$ cat src/rtl/router_fifo.sv
// Per-destination output buffer of the 1x3 router.
// Stores packet bytes with a header tag; registered read port.
module router_fifo #(
  parameter int DEPTH = 16,
  parameter int WIDTH = 8,
  parameter int PTR_W = 4
) (
  input  logic             clk1,
  input  logic             reset,
  input  logic             soft_reset,
  input  logic             write_enb,
  input  logic             lfd_state,
  input  logic [WIDTH-1:0] data_in,
  input  logic             read_enb,
  output logic [WIDTH-1:0] data_out,
  output logic             data_valid,
  output logic             header_out,
  output logic             empty,
  output logic             full,
  output logic [PTR_W:0]   count
);

  localparam logic [PTR_W:0] ONE = {{PTR_W{1'b0}}, 1'b1};

  logic [WIDTH:0]   r_mem [DEPTH];
  logic [PTR_W:0]   r_wr_ptr;
  logic [PTR_W:0]   r_rd_ptr;
  logic [WIDTH-1:0] r_dout;
  logic             r_hdr;
  logic             r_valid;

  logic             w_clr;
  logic             w_empty;
  logic             w_full;
  logic             w_wr_acc;
  logic             w_rd_acc;
  logic [PTR_W-1:0] w_wr_addr;
  logic [PTR_W-1:0] w_rd_addr;

  assign w_clr     = reset | soft_reset;
  assign w_wr_addr = r_wr_ptr[PTR_W-1:0];
  assign w_rd_addr = r_rd_ptr[PTR_W-1:0];
  assign w_empty   = (r_wr_ptr == r_rd_ptr);
  assign w_full    = (w_wr_addr == w_rd_addr) &&
                     (r_wr_ptr[PTR_W] != r_rd_ptr[PTR_W]);

  // Accepts are judged on pre-edge flags only.
  assign w_wr_acc  = write_enb & ~w_full & ~w_clr;
  assign w_rd_acc  = read_enb & ~w_empty & ~w_clr;

  always_ff @(posedge clk1) begin
    if (w_clr) begin
      r_wr_ptr <= '0;
      r_rd_ptr <= '0;
      r_dout   <= '0;
      r_hdr    <= 1'b0;
      r_valid  <= 1'b0;
    end else begin
      r_valid <= w_rd_acc;
      if (w_wr_acc) begin
        r_wr_ptr <= r_wr_ptr + ONE;
      end
      if (w_rd_acc) begin
        r_rd_ptr         <= r_rd_ptr + ONE;
        {r_hdr, r_dout}  <= r_mem[w_rd_addr];
      end
    end
  end

  always_ff @(posedge clk1) begin
    if (w_wr_acc) begin
      r_mem[w_wr_addr] <= {lfd_state, data_in};
    end
  end

  assign data_out   = r_dout;
  assign header_out = r_hdr;
  assign data_valid = r_valid;
  assign empty      = w_empty;
  assign full       = w_full;
  assign count      = r_wr_ptr - r_rd_ptr;

endmodule

$ cat config.mk
export PLATFORM = ihp-sg13g2
export DESIGN_NAME = router_fifo
export DESIGN_NICKNAME = d
export VERILOG_FILES = /design/src/rtl/router_fifo.sv
export SDC_FILE = /design/constraint.sdc
export NUM_CORES = 1
export LEC_CHECK = 0
export BUFFER_PORTS_ARGS = -buffer_cell sg13g2_buf_2
export CAP_MARGIN = 0
export CORE_ASPECT_RATIO = 0.9
export CORE_MARGIN = 17
export CORE_UTILIZATION = 35
export DETAILED_ROUTE_END_ITERATION = 8
export PLACE_DENSITY = 0.5
export SLEW_MARGIN = 30
export SYNTH_ARGS = -nofsm -noshare
export SYNTH_HDL_FRONTEND = slang
export SYNTH_SLANG_ARGS = --single-unit
$ cat constraint.sdc
create_clock -name clk1 -period 1.28 [get_ports clk1]
set_input_delay 0.128 -clock clk1 [delete_from_list [all_inputs] [get_ports clk1]]
set_output_delay 0.128 -clock clk1 [all_outputs]
set_load 0.01 [all_outputs]
==> Word-level counts from Yosys, hierarchy flattened <==
Memory sizes are Yosys's and may differ from the RTL's. A register that Yosys moved wholly into a read port is not among the register bits.
Cells that the tools add are included.
{ "totals": {"memories": 1, "mem_bits_rw": 144, "ff_bits": 11} }
{ "op_classes": {"bitwise": 8, "eq_ne": 3, "reduce_logical": 1, "n_addsub": 3, "n_mux": 2} }
{ "memory_table": {"columns": ["name", "words", "width", "read_ports", "rd_clocked_by_memory_dff", "write_ports", "line", "text"], "rows": [
  ["r_mem", 16, 9, 1, 1, 1, "25", "logic [WIDTH:0] r_mem [DEPTH];"]
]} }
{ "ops": {"columns": ["op", "n"], "rows": [
  ["5-bit by 1-bit adder with 5-bit output, second input constant", 2],
  ["5-bit == test", 1],
  ["5-bit subtractor", 1],
  ["1-bit AND", 4],
  ["4-bit == test", 1],
  ["1-bit NOT", 3],
  ["1-bit 2-to-1 mux", 2],
  ["1-bit logical AND", 1],
  ["1-bit != test", 1],
  ["1-bit bitwise OR", 1]
]} }

==> Depth between registers and ports, before layout <==
Gate-level depths: netlist of the first run.
{ "depth": {"ltp_word": 7, "mapped_depth": 9} }

==> Worst setup path before layout of the first run <==
Ideal clock, no wire load.
{ "synth_timing": {"path_kind": "register to register", "startpoint": "register r_rd_ptr[0]", "endpoint": "memory r_mem[7][0] (netlist name)", "setup_ns": 0.122, "arrival_ns": 1.170, "stages_incl_launch_ff": 10, "setup_slack_ns": -0.012, "path_cell_list": "dfrbpq_1 -> buf_8 -> xnor2_1 -> and4_1 -> buf_4 -> a21oi_2 -> buf_8 -> nand3_1 -> buf_8 -> mux2_1"} }
{ "synth_via": {"elab_chain_cells": 7} }
{ "synth_rtl": {"columns": ["item", "line", "text"], "rows": [
  ["start: declaration", "27", "logic [PTR_W:0] r_rd_ptr;"],
  ["start signal: assignment", "64", "r_rd_ptr <= r_rd_ptr + ONE;"],
  ["4-bit == test", "44", "assign w_full = (w_wr_addr == w_rd_addr) &&"],
  ["1-bit logical AND", "44", null],
  ["1-bit NOT", "48", "assign w_wr_acc = write_enb & ~w_full & ~w_clr;"],
  ["1-bit AND (2 in series)", "48", null],
  ["1-bit 2-to-1 mux", "71", "if (w_wr_acc) begin"],
  ["1-bit 2-to-1 mux (implied by the code)", "72", "r_mem[w_wr_addr] <= {lfd_state, data_in};"],
  ["end: declaration", "25", null]
]} }
No other way between the ends.

==> Worst setup path after layout of the first run <==
{ "layout_timing": {"startpoint": "register r_wr_ptr[0]", "endpoint": "output count[4]"} }
{ "layout_via": {"elab_chain_cells": 1} }
{ "layout_rtl": {"columns": ["item", "line", "text"], "rows": [
  ["start: declaration", "26", "logic [PTR_W:0] r_wr_ptr;"],
  ["start signal: assignment", "61", "r_wr_ptr <= r_wr_ptr + ONE;"],
  ["5-bit subtractor", "81", "assign count = r_wr_ptr - r_rd_ptr;"],
  ["end: declaration", "20", "output logic [PTR_W:0] count"]
]} }
No other way between the ends.

==> impl_metrics.xml, run 1 <==
<?xml version="1.0" encoding="UTF-8"?>
<metrics>
  <group name="yosys">
    <metric name="post-synth-top-area-fraction" unit="">0.554</metric>
    <metric name="synthDistinctLibCells" unit="">31</metric>
    <metric name="count_of_mapped_cells_out_of_synthesis" unit="">618</metric>
    <metric name="synth_area_leaders" unit="">sg13g2_dfrbpq_1 (55%), sg13g2_mux2_1 (20%), sg13g2_mux4_1 (5.3%), sg13g2_o21ai_1 (2.5%), sg13g2_buf_8 (2.3%)</metric>
    <metric name="synth_area" unit="sq um">14500</metric>
    <metric name="synthDominantAreaCellType" unit="">sg13g2_dfrbpq_1</metric>
    <metric name="warning_count_from_the_yosys_run" unit="">1</metric>
    <metric name="synth-seq-cells" unit="">164</metric>
    <metric name="seq_area_frac_synth" unit="">0.554</metric>
    <metric name="synthesis.area_per_instance" unit="sq um">23.5</metric>
  </group>
  <group name="cts">
    <metric name="clkTransAtPathRegs" unit="ns">0.03</metric>
    <metric name="cts_inserted_buffers" unit="">49</metric>
    <metric name="cts_root_buf" unit="">sg13g2_buf_8</metric>
    <metric name="h-tree-depth" unit="">5</metric>
    <metric name="number_of_clock_sinks_seen_by_cts" unit="">164</metric>
    <metric name="max-clock-path-buffers" unit="">3</metric>
    <metric name="insertion_delay" unit="ns">0.37</metric>
    <metric name="tritoncts" unit="">built</metric>
  </group>
  <group name="worst_setup_path">
    <metric name="worst_ep_required_time" unit="ns">1.15</metric>
    <metric name="critical_path_class" unit="">flop to primary output</metric>
    <metric name="cp_data_arrival_time" unit="ns">1.30</metric>
    <metric name="endpoint_kind" unit="">primary output</metric>
    <metric name="path_max_fanout" unit="">8</metric>
    <metric name="critical_path.startpoint_type" unit="">flop</metric>
  </group>
  <group name="route">
    <metric name="avgViaCountPerCell" unit="">5.64</metric>
    <metric name="detailedRoute.firstIterationViolations" unit="">152</metric>
    <metric name="count_of_vias_placed_by_the_detailed_router" unit="">5376</metric>
    <metric name="detail_route.first_pass.iterations" unit="">4</metric>
    <metric name="drc" unit="">0</metric>
    <metric name="totalWireLength" unit="um">29100</metric>
    <metric name="routed_len_inst" unit="um">30.5</metric>
    <metric name="antenna_left" unit="">0</metric>
  </group>
  <group name="timing">
    <metric name="final_layout_setup_total_negative_slack" unit="ns">-9.58</metric>
    <metric name="number_of_max_fanout_violations_in_the_final_report" unit="">1</metric>
    <metric name="finalCritPeriodShare" unit="">1.11</metric>
    <metric name="transition_time_at_the_pin_with_the_least_slew_margin" unit="ns">0.309</metric>
    <metric name="rsz0062_at_grt" unit="">true</metric>
    <metric name="max_slew_margin" unit="">0.877</metric>
    <metric name="timing.hold.ws" unit="ns">0.0332</metric>
    <metric name="worst_slack" unit="ns">-0.146</metric>
    <metric name="max_freq" unit="GHz">0.701</metric>
    <metric name="final_max_slew_viol_count" unit="">0</metric>
    <metric name="fin_worst_skew" unit="ns">0.00375</metric>
    <metric name="post-route-min-period" unit="ns">1.43</metric>
    <metric name="hold_viol" unit="">0</metric>
    <metric name="finalSetupViolations" unit="">154</metric>
  </group>
  <group name="finish">
    <metric name="signed_area_change_from_the_synthesized_netlist_to_the_final_layout" unit="%">30.0</metric>
    <metric name="layout.cells.most_common_list" unit="">sg13g2_tiehi (164), sg13g2_mux2_1 (160), sg13g2_dfrbpq_1 (157)</metric>
    <metric name="final_net_count" unit="">966</metric>
    <metric name="layout-drive-gt1-share" unit="">0.195</metric>
    <metric name="final_common_cell" unit="">sg13g2_tiehi</metric>
    <metric name="antenna_cells_inserted" unit="">0</metric>
    <metric name="final_design_area_no_fill" unit="sq um">18900</metric>
  </group>
  <group name="floorplan">
    <metric name="die_area" unit="sq um">56500</metric>
    <metric name="floorplan.die.width" unit="um">249</metric>
    <metric name="placeableCoreArea" unit="sq um">40500</metric>
    <metric name="initial_core_util" unit="">0.359</metric>
    <metric name="vertical_die_dimension" unit="um">227</metric>
    <metric name="rows" unit="">50</metric>
    <metric name="top_level_ports" unit="">31</metric>
    <metric name="tapCellCount" unit="">0</metric>
  </group>
  <group name="power_and_ir_drop">
    <metric name="total_switching_power" unit="mW">1.92</metric>
    <metric name="total_power" unit="mW">12.9</metric>
    <metric name="p_sw_frac" unit="">0.150</metric>
    <metric name="power_per_cell_area" unit="nW/um^2">682</metric>
    <metric name="total_internal_power" unit="mW">10.9</metric>
    <metric name="power.share.combinational" unit="">0.028</metric>
    <metric name="ir_worst_vdd" unit="mV">7.80</metric>
    <metric name="leakagePower" unit="nW">1480</metric>
    <metric name="share_clk_of_total_power" unit="">0.420</metric>
    <metric name="pwr-share-seq" unit="">0.552</metric>
  </group>
  <group name="global_route">
    <metric name="total_gr_overflow" unit="">0</metric>
    <metric name="grt_start_max_net_pins" unit="">17</metric>
    <metric name="grt_first_pass_wirelength" unit="um">44100</metric>
    <metric name="grt_antenna_before_repair" unit="">0</metric>
    <metric name="first_global_vias" unit="">6023</metric>
    <metric name="grt_use_total" unit="">0.0695</metric>
  </group>
  <group name="placed_design">
    <metric name="gp_congestion" unit="">0.453</metric>
    <metric name="hpwlAfterDp" unit="um">21700</metric>
    <metric name="setup_slack_after_placement" unit="ns">-0.166</metric>
    <metric name="placed_area" unit="sq um">16500</metric>
    <metric name="buffer_ports.inserted" unit="">30</metric>
  </group>
  <group name="hold_path">
    <metric name="hold_path.class" unit="">input pin to flop</metric>
  </group>
  <group name="run_status">
    <metric name="outcome" unit="">complete, but fails checks</metric>
    <metric name="failed_checks" unit="">max-fanout violations, negative setup slack</metric>
  </group>
  <group name="job">
    <metric name="max_cap_viol_count" unit="">0</metric>
  </group>
</metrics>
-- through the flow --
stage                      util  std cells
after global routing      0.466        954
after detailed placement  0.407        871
after floorplan               -        781
after global placement    0.407        871
final                     0.466        954
after CTS                 0.460        949
-- critical path, cell delays in order (launching register included) --
cell	delay (ns)
sg13g2_dfrbpq_1	0.19
sg13g2_buf_4	0.12
sg13g2_nor2b_2	0.05
sg13g2_a21oi_2	0.10
sg13g2_nand2_2	0.07
sg13g2_a221oi_1	0.17
sg13g2_xnor2_1	0.12
sg13g2_buf_2	0.11
-- power groups by stage --
stage,Combinational (mW),Clock (mW),Sequential [mW]
floorplan,0.234,0,7.15
global placement,0.322,0,7.15
detailed placement,0.327,0,7.16
CTS,0.350,5.46,7.10
global route,0.410,5.69,7.10
finish,0.364,5.40,7.10
-- layer usage --
layer   GRT usage  vias up  wire length (um)
Metal1          -     2868                 -
Metal2      0.154     2472             14800
Metal3      0.126       31             14200
Metal4          0        5               100
Metal5          0        -                57
-- cell usage after synthesis --
master	number
sg13g2_a21oi_2	1
sg13g2_a21oi_1	20
sg13g2_or3_1	2
sg13g2_buf_1	36
sg13g2_buf_4	10
sg13g2_o21ai_1	40
sg13g2_tiehi	1
sg13g2_nor3_1	2
sg13g2_and3_1	3
sg13g2_buf_2	7
sg13g2_a21o_1	1
sg13g2_buf_8	14
sg13g2_a22oi_1	8
sg13g2_nand2_1	5
sg13g2_nor2b_1	7
sg13g2_mux2_1	160
sg13g2_nand3b_1	1
sg13g2_nand3_1	16
sg13g2_xor2_1	3
sg13g2_and2_1	6
sg13g2_nor4_1	1
sg13g2_or2_1	1
sg13g2_nand2b_1	26
sg13g2_dfrbpq_1	164
sg13g2_nor2_1	25
sg13g2_xnor2_1	12
sg13g2_nand4_1	6
sg13g2_a221oi_1	10
sg13g2_and4_1	3
sg13g2_mux4_1	20
sg13g2_inv_1	7
-- worst paths after layout --
path                            depth (start not counted)                      from                  endpoint  slack [ns]
worst max-delay path                                    7  r_wr_ptr[0]$_SDFFE_PP0P_                  count[4]       -0.15
worst min-delay path                                    5                  read_enb  r_rd_ptr[4]$_SDFFE_PP0P_        0.03
worst max register to register                          7  r_rd_ptr[1]$_SDFFE_PP0P_   header_out$_SDFFE_PP0P_       -0.10
worst min register to register                          2  data_out[2]$_SDFFE_PP0P_  data_out[2]$_SDFFE_PP0P_        0.29
-- area by class of cell --
cell class                 instances  area, sq um
clock buffer                      49         1500
tie                              164         1190
sequential                       164         8050
inverter                           7         38.1
multi-input combinational        379         5700
fill                            2317        21600
timing repair buffer             187         2360
clock inverter                     4         21.8
-- sequential cells by signal, indices dropped and copies added (netlist names) --
name and count:
data_out 8, data_valid 1, header_out 1, r_mem 144, r_rd_ptr 5, r_wr_ptr 5
-- logic make-up after synthesis --
family | synth area share
AND/OR/NAND/NOR | 0.0648
other | 0.000500
AO/OA/AOI/OAI | 0.0554
buffers and inverters | 0.0578
multiplexers | 0.253
XOR/XNOR | 0.0150
flip-flops | 0.554
-- timing repair --
action	CTS	global route
hold buffers	6	0
pin swaps	15	9
gates resized for setup	57	32
endpoints found under the hold margin	13	0
setup endpoints to repair	136	170
setup buffers	20	9
Power figures use the tool's default switching activity.
==> run 2, diff against run 1 <==
--- a/config.mk
+++ b/config.mk
@@ -11,6 +11,7 @@
 export CORE_MARGIN = 17
 export CORE_UTILIZATION = 35
 export DETAILED_ROUTE_END_ITERATION = 8
+export HOLD_SLACK_MARGIN = 0.05
 export PLACE_DENSITY = 0.5
 export SLEW_MARGIN = 30
 export SYNTH_ARGS = -nofsm -noshare
==> impl_metrics.xml, run 2 (synthesized netlist as in run 1, its figures left out) <==
<?xml version="1.0" encoding="UTF-8"?>
<metrics>
  <group name="global_route">
    <metric name="grt_first_pass_wirelength" unit="um">44100</metric>
    <metric name="first_global_vias" unit="">6032</metric>
    <metric name="grt_start_max_net_pins" unit="">17</metric>
    <metric name="total_gr_overflow" unit="">0</metric>
    <metric name="grt_use_total" unit="">0.0695</metric>
    <metric name="grt_antenna_before_repair" unit="">0</metric>
  </group>
  <group name="cts">
    <metric name="number_of_clock_sinks_seen_by_cts" unit="">164</metric>
    <metric name="h-tree-depth" unit="">5</metric>
    <metric name="clkTransAtPathRegs" unit="ns">0.03</metric>
    <metric name="tritoncts" unit="">built</metric>
    <metric name="cts_root_buf" unit="">sg13g2_buf_8</metric>
    <metric name="insertion_delay" unit="ns">0.37</metric>
    <metric name="max-clock-path-buffers" unit="">3</metric>
    <metric name="cts_inserted_buffers" unit="">49</metric>
  </group>
  <group name="worst_setup_path">
    <metric name="endpoint_kind" unit="">primary output</metric>
    <metric name="cp_data_arrival_time" unit="ns">1.30</metric>
    <metric name="critical_path_class" unit="">flop to primary output</metric>
    <metric name="worst_ep_required_time" unit="ns">1.15</metric>
    <metric name="path_max_fanout" unit="">6</metric>
    <metric name="critical_path.startpoint_type" unit="">flop</metric>
  </group>
  <group name="floorplan">
    <metric name="initial_core_util" unit="">0.359</metric>
    <metric name="placeableCoreArea" unit="sq um">40500</metric>
    <metric name="tapCellCount" unit="">0</metric>
    <metric name="die_area" unit="sq um">56500</metric>
    <metric name="rows" unit="">50</metric>
    <metric name="top_level_ports" unit="">31</metric>
    <metric name="floorplan.die.width" unit="um">249</metric>
    <metric name="vertical_die_dimension" unit="um">227</metric>
  </group>
  <group name="timing">
    <metric name="rsz0062_at_grt" unit="">true</metric>
    <metric name="max_slew_margin" unit="">0.876</metric>
    <metric name="transition_time_at_the_pin_with_the_least_slew_margin" unit="ns">0.312</metric>
    <metric name="hold_viol" unit="">0</metric>
    <metric name="fin_worst_skew" unit="ns">0.00381</metric>
    <metric name="finalSetupViolations" unit="">153</metric>
    <metric name="post-route-min-period" unit="ns">1.43</metric>
    <metric name="max_freq" unit="GHz">0.701</metric>
    <metric name="final_max_slew_viol_count" unit="">0</metric>
    <metric name="finalCritPeriodShare" unit="">1.11</metric>
    <metric name="number_of_max_fanout_violations_in_the_final_report" unit="">1</metric>
    <metric name="timing.hold.ws" unit="ns">0.0972</metric>
    <metric name="worst_slack" unit="ns">-0.146</metric>
  </group>
  <group name="finish">
    <metric name="signed_area_change_from_the_synthesized_netlist_to_the_final_layout" unit="%">30.2</metric>
    <metric name="final_net_count" unit="">968</metric>
    <metric name="final_cell_count_no_fill" unit="">956</metric>
    <metric name="largest_reg_flops" unit="">144</metric>
    <metric name="final_common_cell" unit="">sg13g2_tiehi</metric>
    <metric name="seq_area" unit="sq um">8050</metric>
    <metric name="multi_input_logic_area" unit="sq um">5700</metric>
    <metric name="top_register" unit="">r_mem</metric>
    <metric name="layout-drive-gt1-share" unit="">0.195</metric>
    <metric name="layout.cells.most_common_list" unit="">sg13g2_tiehi (164), sg13g2_mux2_1 (160), sg13g2_dfrbpq_1 (157)</metric>
    <metric name="antenna_cells_inserted" unit="">0</metric>
    <metric name="num-fill-cells" unit="">2315</metric>
  </group>
  <group name="placed_design">
    <metric name="gp_congestion" unit="">0.453</metric>
    <metric name="hpwlAfterDp" unit="um">21700</metric>
    <metric name="placed_cells_incl_taps" unit="">871</metric>
    <metric name="buffer_ports.inserted" unit="">30</metric>
  </group>
  <group name="job">
    <metric name="max_cap_viol_count" unit="">0</metric>
  </group>
  <group name="route">
    <metric name="drc" unit="">0</metric>
    <metric name="routed_len_inst" unit="um">30.4</metric>
    <metric name="avgViaCountPerCell" unit="">5.63</metric>
    <metric name="detailedRoute.firstIterationViolations" unit="">174</metric>
    <metric name="count_of_vias_placed_by_the_detailed_router" unit="">5384</metric>
    <metric name="antenna_left" unit="">0</metric>
    <metric name="totalWireLength" unit="um">29100</metric>
    <metric name="detail_route.first_pass.iterations" unit="">4</metric>
  </group>
  <group name="run_status">
    <metric name="failed_checks" unit="">max-fanout violations, negative setup slack</metric>
    <metric name="outcome" unit="">complete, but fails checks</metric>
  </group>
  <group name="hold_path">
    <metric name="hold_path.class" unit="">input pin to flop</metric>
  </group>
  <group name="power_and_ir_drop">
    <metric name="ir_worst_vdd" unit="mV">7.80</metric>
    <metric name="leakagePower" unit="nW">1480</metric>
    <metric name="power_per_cell_area" unit="nW/um^2">681</metric>
  </group>
</metrics>
run 2: changes by cell type in the layout (fill, tap and decap cells not counted):
cell / before / now
sg13g2_dlygate4sd3_1: 6 / 8
run 2: per-layer routing:
metal	vias up	routed length [um]	global-route usage
Metal5	-	33	0
Metal4	4	150	0
Metal3	40	14100	0.126
Metal2	2468	14800	0.154
Metal1	2872	-	-
run 2: area by class of cell:
class / count / share of cell area
Inverter: 7 / 0.00202
Tie cell: 164 / 0.0630
Sequential cell: 164 / 0.426
Clock inverter: 4 / 0.00115
Clock buffer: 49 / 0.0796
Timing Repair Buffer: 189 / 0.127
Multi-Input combinational cell: 379 / 0.302
run 2: what timing repair did:
item	in CTS	in global routing
hold buffers	8	0
resized for setup	57	32
setup buffers	20	9
hold endpoints to repair	21	0
pin swaps	15	9
endpoints found under the setup margin	136	170
run 2: path summary, 6_finish.rpt:
path	slack, ns	start	depth (start not counted)	endpoint
setup / recovery	-0.15	r_wr_ptr[3]$_SDFFE_PP0P_	6	count[4]
hold / removal	0.1	soft_reset	3	r_rd_ptr[2]$_SDFFE_PP0P_
setup reg to reg	-0.10	r_rd_ptr[1]$_SDFFE_PP0P_	8	r_mem[3][2]$_DFFE_PP_
hold reg to reg	0.29	data_out[2]$_SDFFE_PP0P_	2	data_out[2]$_SDFFE_PP0P_
run 2: per-stage QoR:
stage	setup TNS (ns)	instance area (sq um)	setup slack (ns)	util	power, mW
CTS	-5.54	18600	-0.185	0.460	12.9
detailed placement	-5.76	16500	-0.166	0.407	7.48
global route	-21.14	18900	-0.258	0.467	13.2
floorplan	-0.180	15700	-0.00583	-	7.38
finish	-9.37	18900	-0.146	0.467	12.9
global placement	-3.89	16500	-0.155	0.407	7.48
run 2: critical path, stage by stage, from the launching register on:
cell and delay [ns]:
sg13g2_dfrbpq_2 0.19, sg13g2_buf_2 0.11, sg13g2_and2_1 0.15, sg13g2_o21ai_1 0.08, sg13g2_a221oi_1 0.17, sg13g2_xnor2_1 0.12
sg13g2_buf_2 0.11
run 2: where the power goes:
part           switching [mW]  total [mW]  internal, mW
sequential             0.0346        7.10          7.07
combinational           0.203       0.368         0.165
clock                    1.69        5.40          3.71
total                    1.92        12.9          10.9
==> run 3, diff against run 2 <==
==> constraint.sdc (replaced) <==
create_clock -name clk1 -period 1.1 [get_ports clk1]
set_input_delay 0.11 -clock clk1 [delete_from_list [all_inputs] [get_ports clk1]]
set_output_delay 0.11 -clock clk1 [all_outputs]
set_load 0.01 [all_outputs]
==> impl_metrics.xml, run 3 (synthesized netlist as in run 1, its figures left out) <==
<?xml version="1.0" encoding="UTF-8"?>
<metrics>
  <group name="job">
    <metric name="max_cap_viol_count" unit="">0</metric>
  </group>
  <group name="cts">
    <metric name="tritoncts" unit="">built</metric>
    <metric name="number_of_clock_sinks_seen_by_cts" unit="">164</metric>
    <metric name="clkTransAtPathRegs" unit="ns">0.03</metric>
    <metric name="cts_inserted_buffers" unit="">49</metric>
    <metric name="h-tree-depth" unit="">5</metric>
    <metric name="insertion_delay" unit="ns">0.37</metric>
    <metric name="cts_root_buf" unit="">sg13g2_buf_8</metric>
    <metric name="max-clock-path-buffers" unit="">3</metric>
  </group>
  <group name="floorplan">
    <metric name="placeableCoreArea" unit="sq um">40500</metric>
    <metric name="top_level_ports" unit="">31</metric>
    <metric name="initial_core_util" unit="">0.359</metric>
    <metric name="vertical_die_dimension" unit="um">227</metric>
    <metric name="die_area" unit="sq um">56500</metric>
    <metric name="tapCellCount" unit="">0</metric>
    <metric name="floorplan.die.width" unit="um">249</metric>
    <metric name="rows" unit="">50</metric>
  </group>
  <group name="route">
    <metric name="routed-wl-metal4" unit="um">400</metric>
    <metric name="detailedRoute.firstIterationViolations" unit="">272</metric>
    <metric name="totalWireLength" unit="um">29800</metric>
    <metric name="routed.top_layer" unit="">Metal4</metric>
    <metric name="routedLengthmetal2" unit="um">15400</metric>
    <metric name="drc" unit="">0</metric>
    <metric name="detail_route.first_pass.iterations" unit="">4</metric>
    <metric name="count_of_vias_placed_by_the_detailed_router" unit="">5477</metric>
    <metric name="avgViaCountPerCell" unit="">5.63</metric>
    <metric name="metal3_length" unit="um">14000</metric>
    <metric name="antenna_left" unit="">0</metric>
    <metric name="routed_len_inst" unit="um">30.6</metric>
  </group>
  <group name="finish">
    <metric name="layout.cells.most_common_list" unit="">sg13g2_tiehi (164), sg13g2_mux2_1 (160), sg13g2_dfrbpq_1 (158)</metric>
    <metric name="signed_area_change_from_the_synthesized_netlist_to_the_final_layout" unit="%">31.8</metric>
    <metric name="final_net_count" unit="">985</metric>
    <metric name="antenna_cells_inserted" unit="">0</metric>
    <metric name="layout-drive-gt1-share" unit="">0.194</metric>
    <metric name="largest_reg_flops" unit="">144</metric>
    <metric name="final_cell_count_no_fill" unit="">973</metric>
    <metric name="num-fill-cells" unit="">2284</metric>
    <metric name="finalCoreUtilization" unit="">0.473</metric>
    <metric name="final_common_cell" unit="">sg13g2_tiehi</metric>
    <metric name="top_register" unit="">r_mem</metric>
  </group>
  <group name="timing">
    <metric name="finalCritPeriodShare" unit="">1.33</metric>
    <metric name="worst_slack" unit="ns">-0.359</metric>
    <metric name="timing.hold.ws" unit="ns">0.110</metric>
    <metric name="finalSetupViolations" unit="">169</metric>
    <metric name="max_slew_margin" unit="">0.887</metric>
    <metric name="hold_viol" unit="">0</metric>
    <metric name="transition_time_at_the_pin_with_the_least_slew_margin" unit="ns">0.282</metric>
    <metric name="fin_worst_skew" unit="ns">0.00570</metric>
    <metric name="number_of_max_fanout_violations_in_the_final_report" unit="">1</metric>
    <metric name="max_freq" unit="GHz">0.685</metric>
    <metric name="final_layout_setup_total_negative_slack" unit="ns">-49.08</metric>
    <metric name="rsz0062_at_grt" unit="">true</metric>
    <metric name="final_max_slew_viol_count" unit="">0</metric>
    <metric name="post-route-min-period" unit="ns">1.46</metric>
  </group>
  <group name="worst_setup_path">
    <metric name="r2r_cells" unit="">9</metric>
    <metric name="slack_of_the_worst_reg_to_reg_path" unit="ns">-0.36</metric>
    <metric name="critical_path.startpoint_type" unit="">flop</metric>
    <metric name="worst_r2r_endpoint" unit="">r_mem[8][7]$_DFFE_PP_</metric>
    <metric name="cp_data_arrival_time" unit="ns">1.70</metric>
    <metric name="worst_ep_required_time" unit="ns">1.35</metric>
    <metric name="setup.worst_path.end" unit="">r_mem[8][7]$_DFFE_PP_</metric>
    <metric name="endpoint_kind" unit="">flop</metric>
    <metric name="critical_path_class" unit="">flop to flop</metric>
    <metric name="critical_path.reg2reg.startpoint" unit="">r_rd_ptr[1]$_SDFFE_PP0P_</metric>
    <metric name="timing.critical_path.from" unit="">r_rd_ptr[1]$_SDFFE_PP0P_</metric>
    <metric name="path_max_fanout" unit="">6</metric>
  </group>
  <group name="placed_design">
    <metric name="setup_slack_after_placement" unit="ns">-0.343</metric>
    <metric name="hpwlAfterDp" unit="um">21500</metric>
    <metric name="placed_cells_incl_taps" unit="">888</metric>
    <metric name="buffer_ports.inserted" unit="">30</metric>
    <metric name="gp_congestion" unit="">0.447</metric>
  </group>
  <group name="global_route">
    <metric name="total_gr_overflow" unit="">0</metric>
    <metric name="grt_use_total" unit="">0.0713</metric>
    <metric name="grt_antenna_before_repair" unit="">0</metric>
    <metric name="first_global_vias" unit="">6011</metric>
    <metric name="grt_first_pass_wirelength" unit="um">45000</metric>
    <metric name="grt_start_max_net_pins" unit="">17</metric>
  </group>
  <group name="run_status">
    <metric name="outcome" unit="">complete, but fails checks</metric>
    <metric name="failed_checks" unit="">max-fanout violations, negative setup slack</metric>
  </group>
  <group name="power_and_ir_drop">
    <metric name="leakagePower" unit="nW">1470</metric>
    <metric name="ir_worst_vdd" unit="mV">14.2</metric>
    <metric name="power_per_cell_area" unit="nW/um^2">785</metric>
  </group>
  <group name="hold_path">
    <metric name="hold_path.class" unit="">input pin to flop</metric>
  </group>
</metrics>
run 3: stage by stage:
stage | area, sq um | power, mW
global route | 19100 | 15.4
global placement | 16600 | 8.69
finish | 19100 | 15.0
floorplan | 15700 | 8.59
detailed placement | 16600 | 8.69
CTS | 19000 | 15.1
run 3: metal layers:
metal,vias to the layer above,GRT usage
Metal2,2483,0.166
Metal5,-,0
Metal1,2919,-
Metal4,0,0
Metal3,75,0.123
run 3: layout make-up:
cell class                      instances  area, sq um  share of cell area
Tie cell                              164         1190              0.0623
Timing Repair Buffer                  206         2640               0.138
Inverter                                7         39.9             0.00209
Clock inverter                          4         21.8             0.00114
Sequential cell                       164         8050               0.421
Multi-Input combinational cell        379         5680               0.297
Clock buffer                           49         1500              0.0787
run 3: worst min-delay path by stage:
| stage | start | end | slack [ns] | cells after the start |
|---|---|---|---|---|
| floorplan | data_valid$_SDFF_PP0_ | data_valid | 0.28 | 0 |
| global placement | data_out[3]$_SDFFE_PP0P_ | data_out[3]$_SDFFE_PP0P_ | 0.29 | 2 |
| detailed placement | data_out[0]$_SDFFE_PP0P_ | data_out[0]$_SDFFE_PP0P_ | 0.29 | 2 |
| CTS | soft_reset | r_rd_ptr[4]$_SDFFE_PP0P_ | 0.08 | 4 |
| global route | soft_reset | r_rd_ptr[4]$_SDFFE_PP0P_ | 0.10 | 4 |
| finish | soft_reset | r_rd_ptr[4]$_SDFFE_PP0P_ | 0.11 | 4 |
run 3: critical path, cell delays in order (launching register included):
cell	delay [ns]
sg13g2_dfrbpq_2	0.20
sg13g2_buf_8	0.08
sg13g2_xnor2_1	0.11
sg13g2_and4_1	0.11
sg13g2_buf_2	0.08
sg13g2_a21oi_2	0.15
sg13g2_buf_8	0.13
sg13g2_and4_2	0.20
sg13g2_buf_8	0.11
sg13g2_mux2_1	0.16
run 3: where the power goes:
part	switching [mW]	total [mW]	internal [mW]
Clock	2.01	6.34	4.32
Sequential	0.0386	8.26	8.22
Combinational	0.226	0.411	0.184
Total	2.28	15.0	12.7
run 3: repair_timing:
item / 4_1_cts / 5_1_grt
setup endpoints to repair: 168 / 170
resized for setup: 82 / 23
setup buffers: 23 / 8
pin swaps: 15 / 15
hold buffers: 7 / 0
endpoints found under the hold margin: 21 / 0
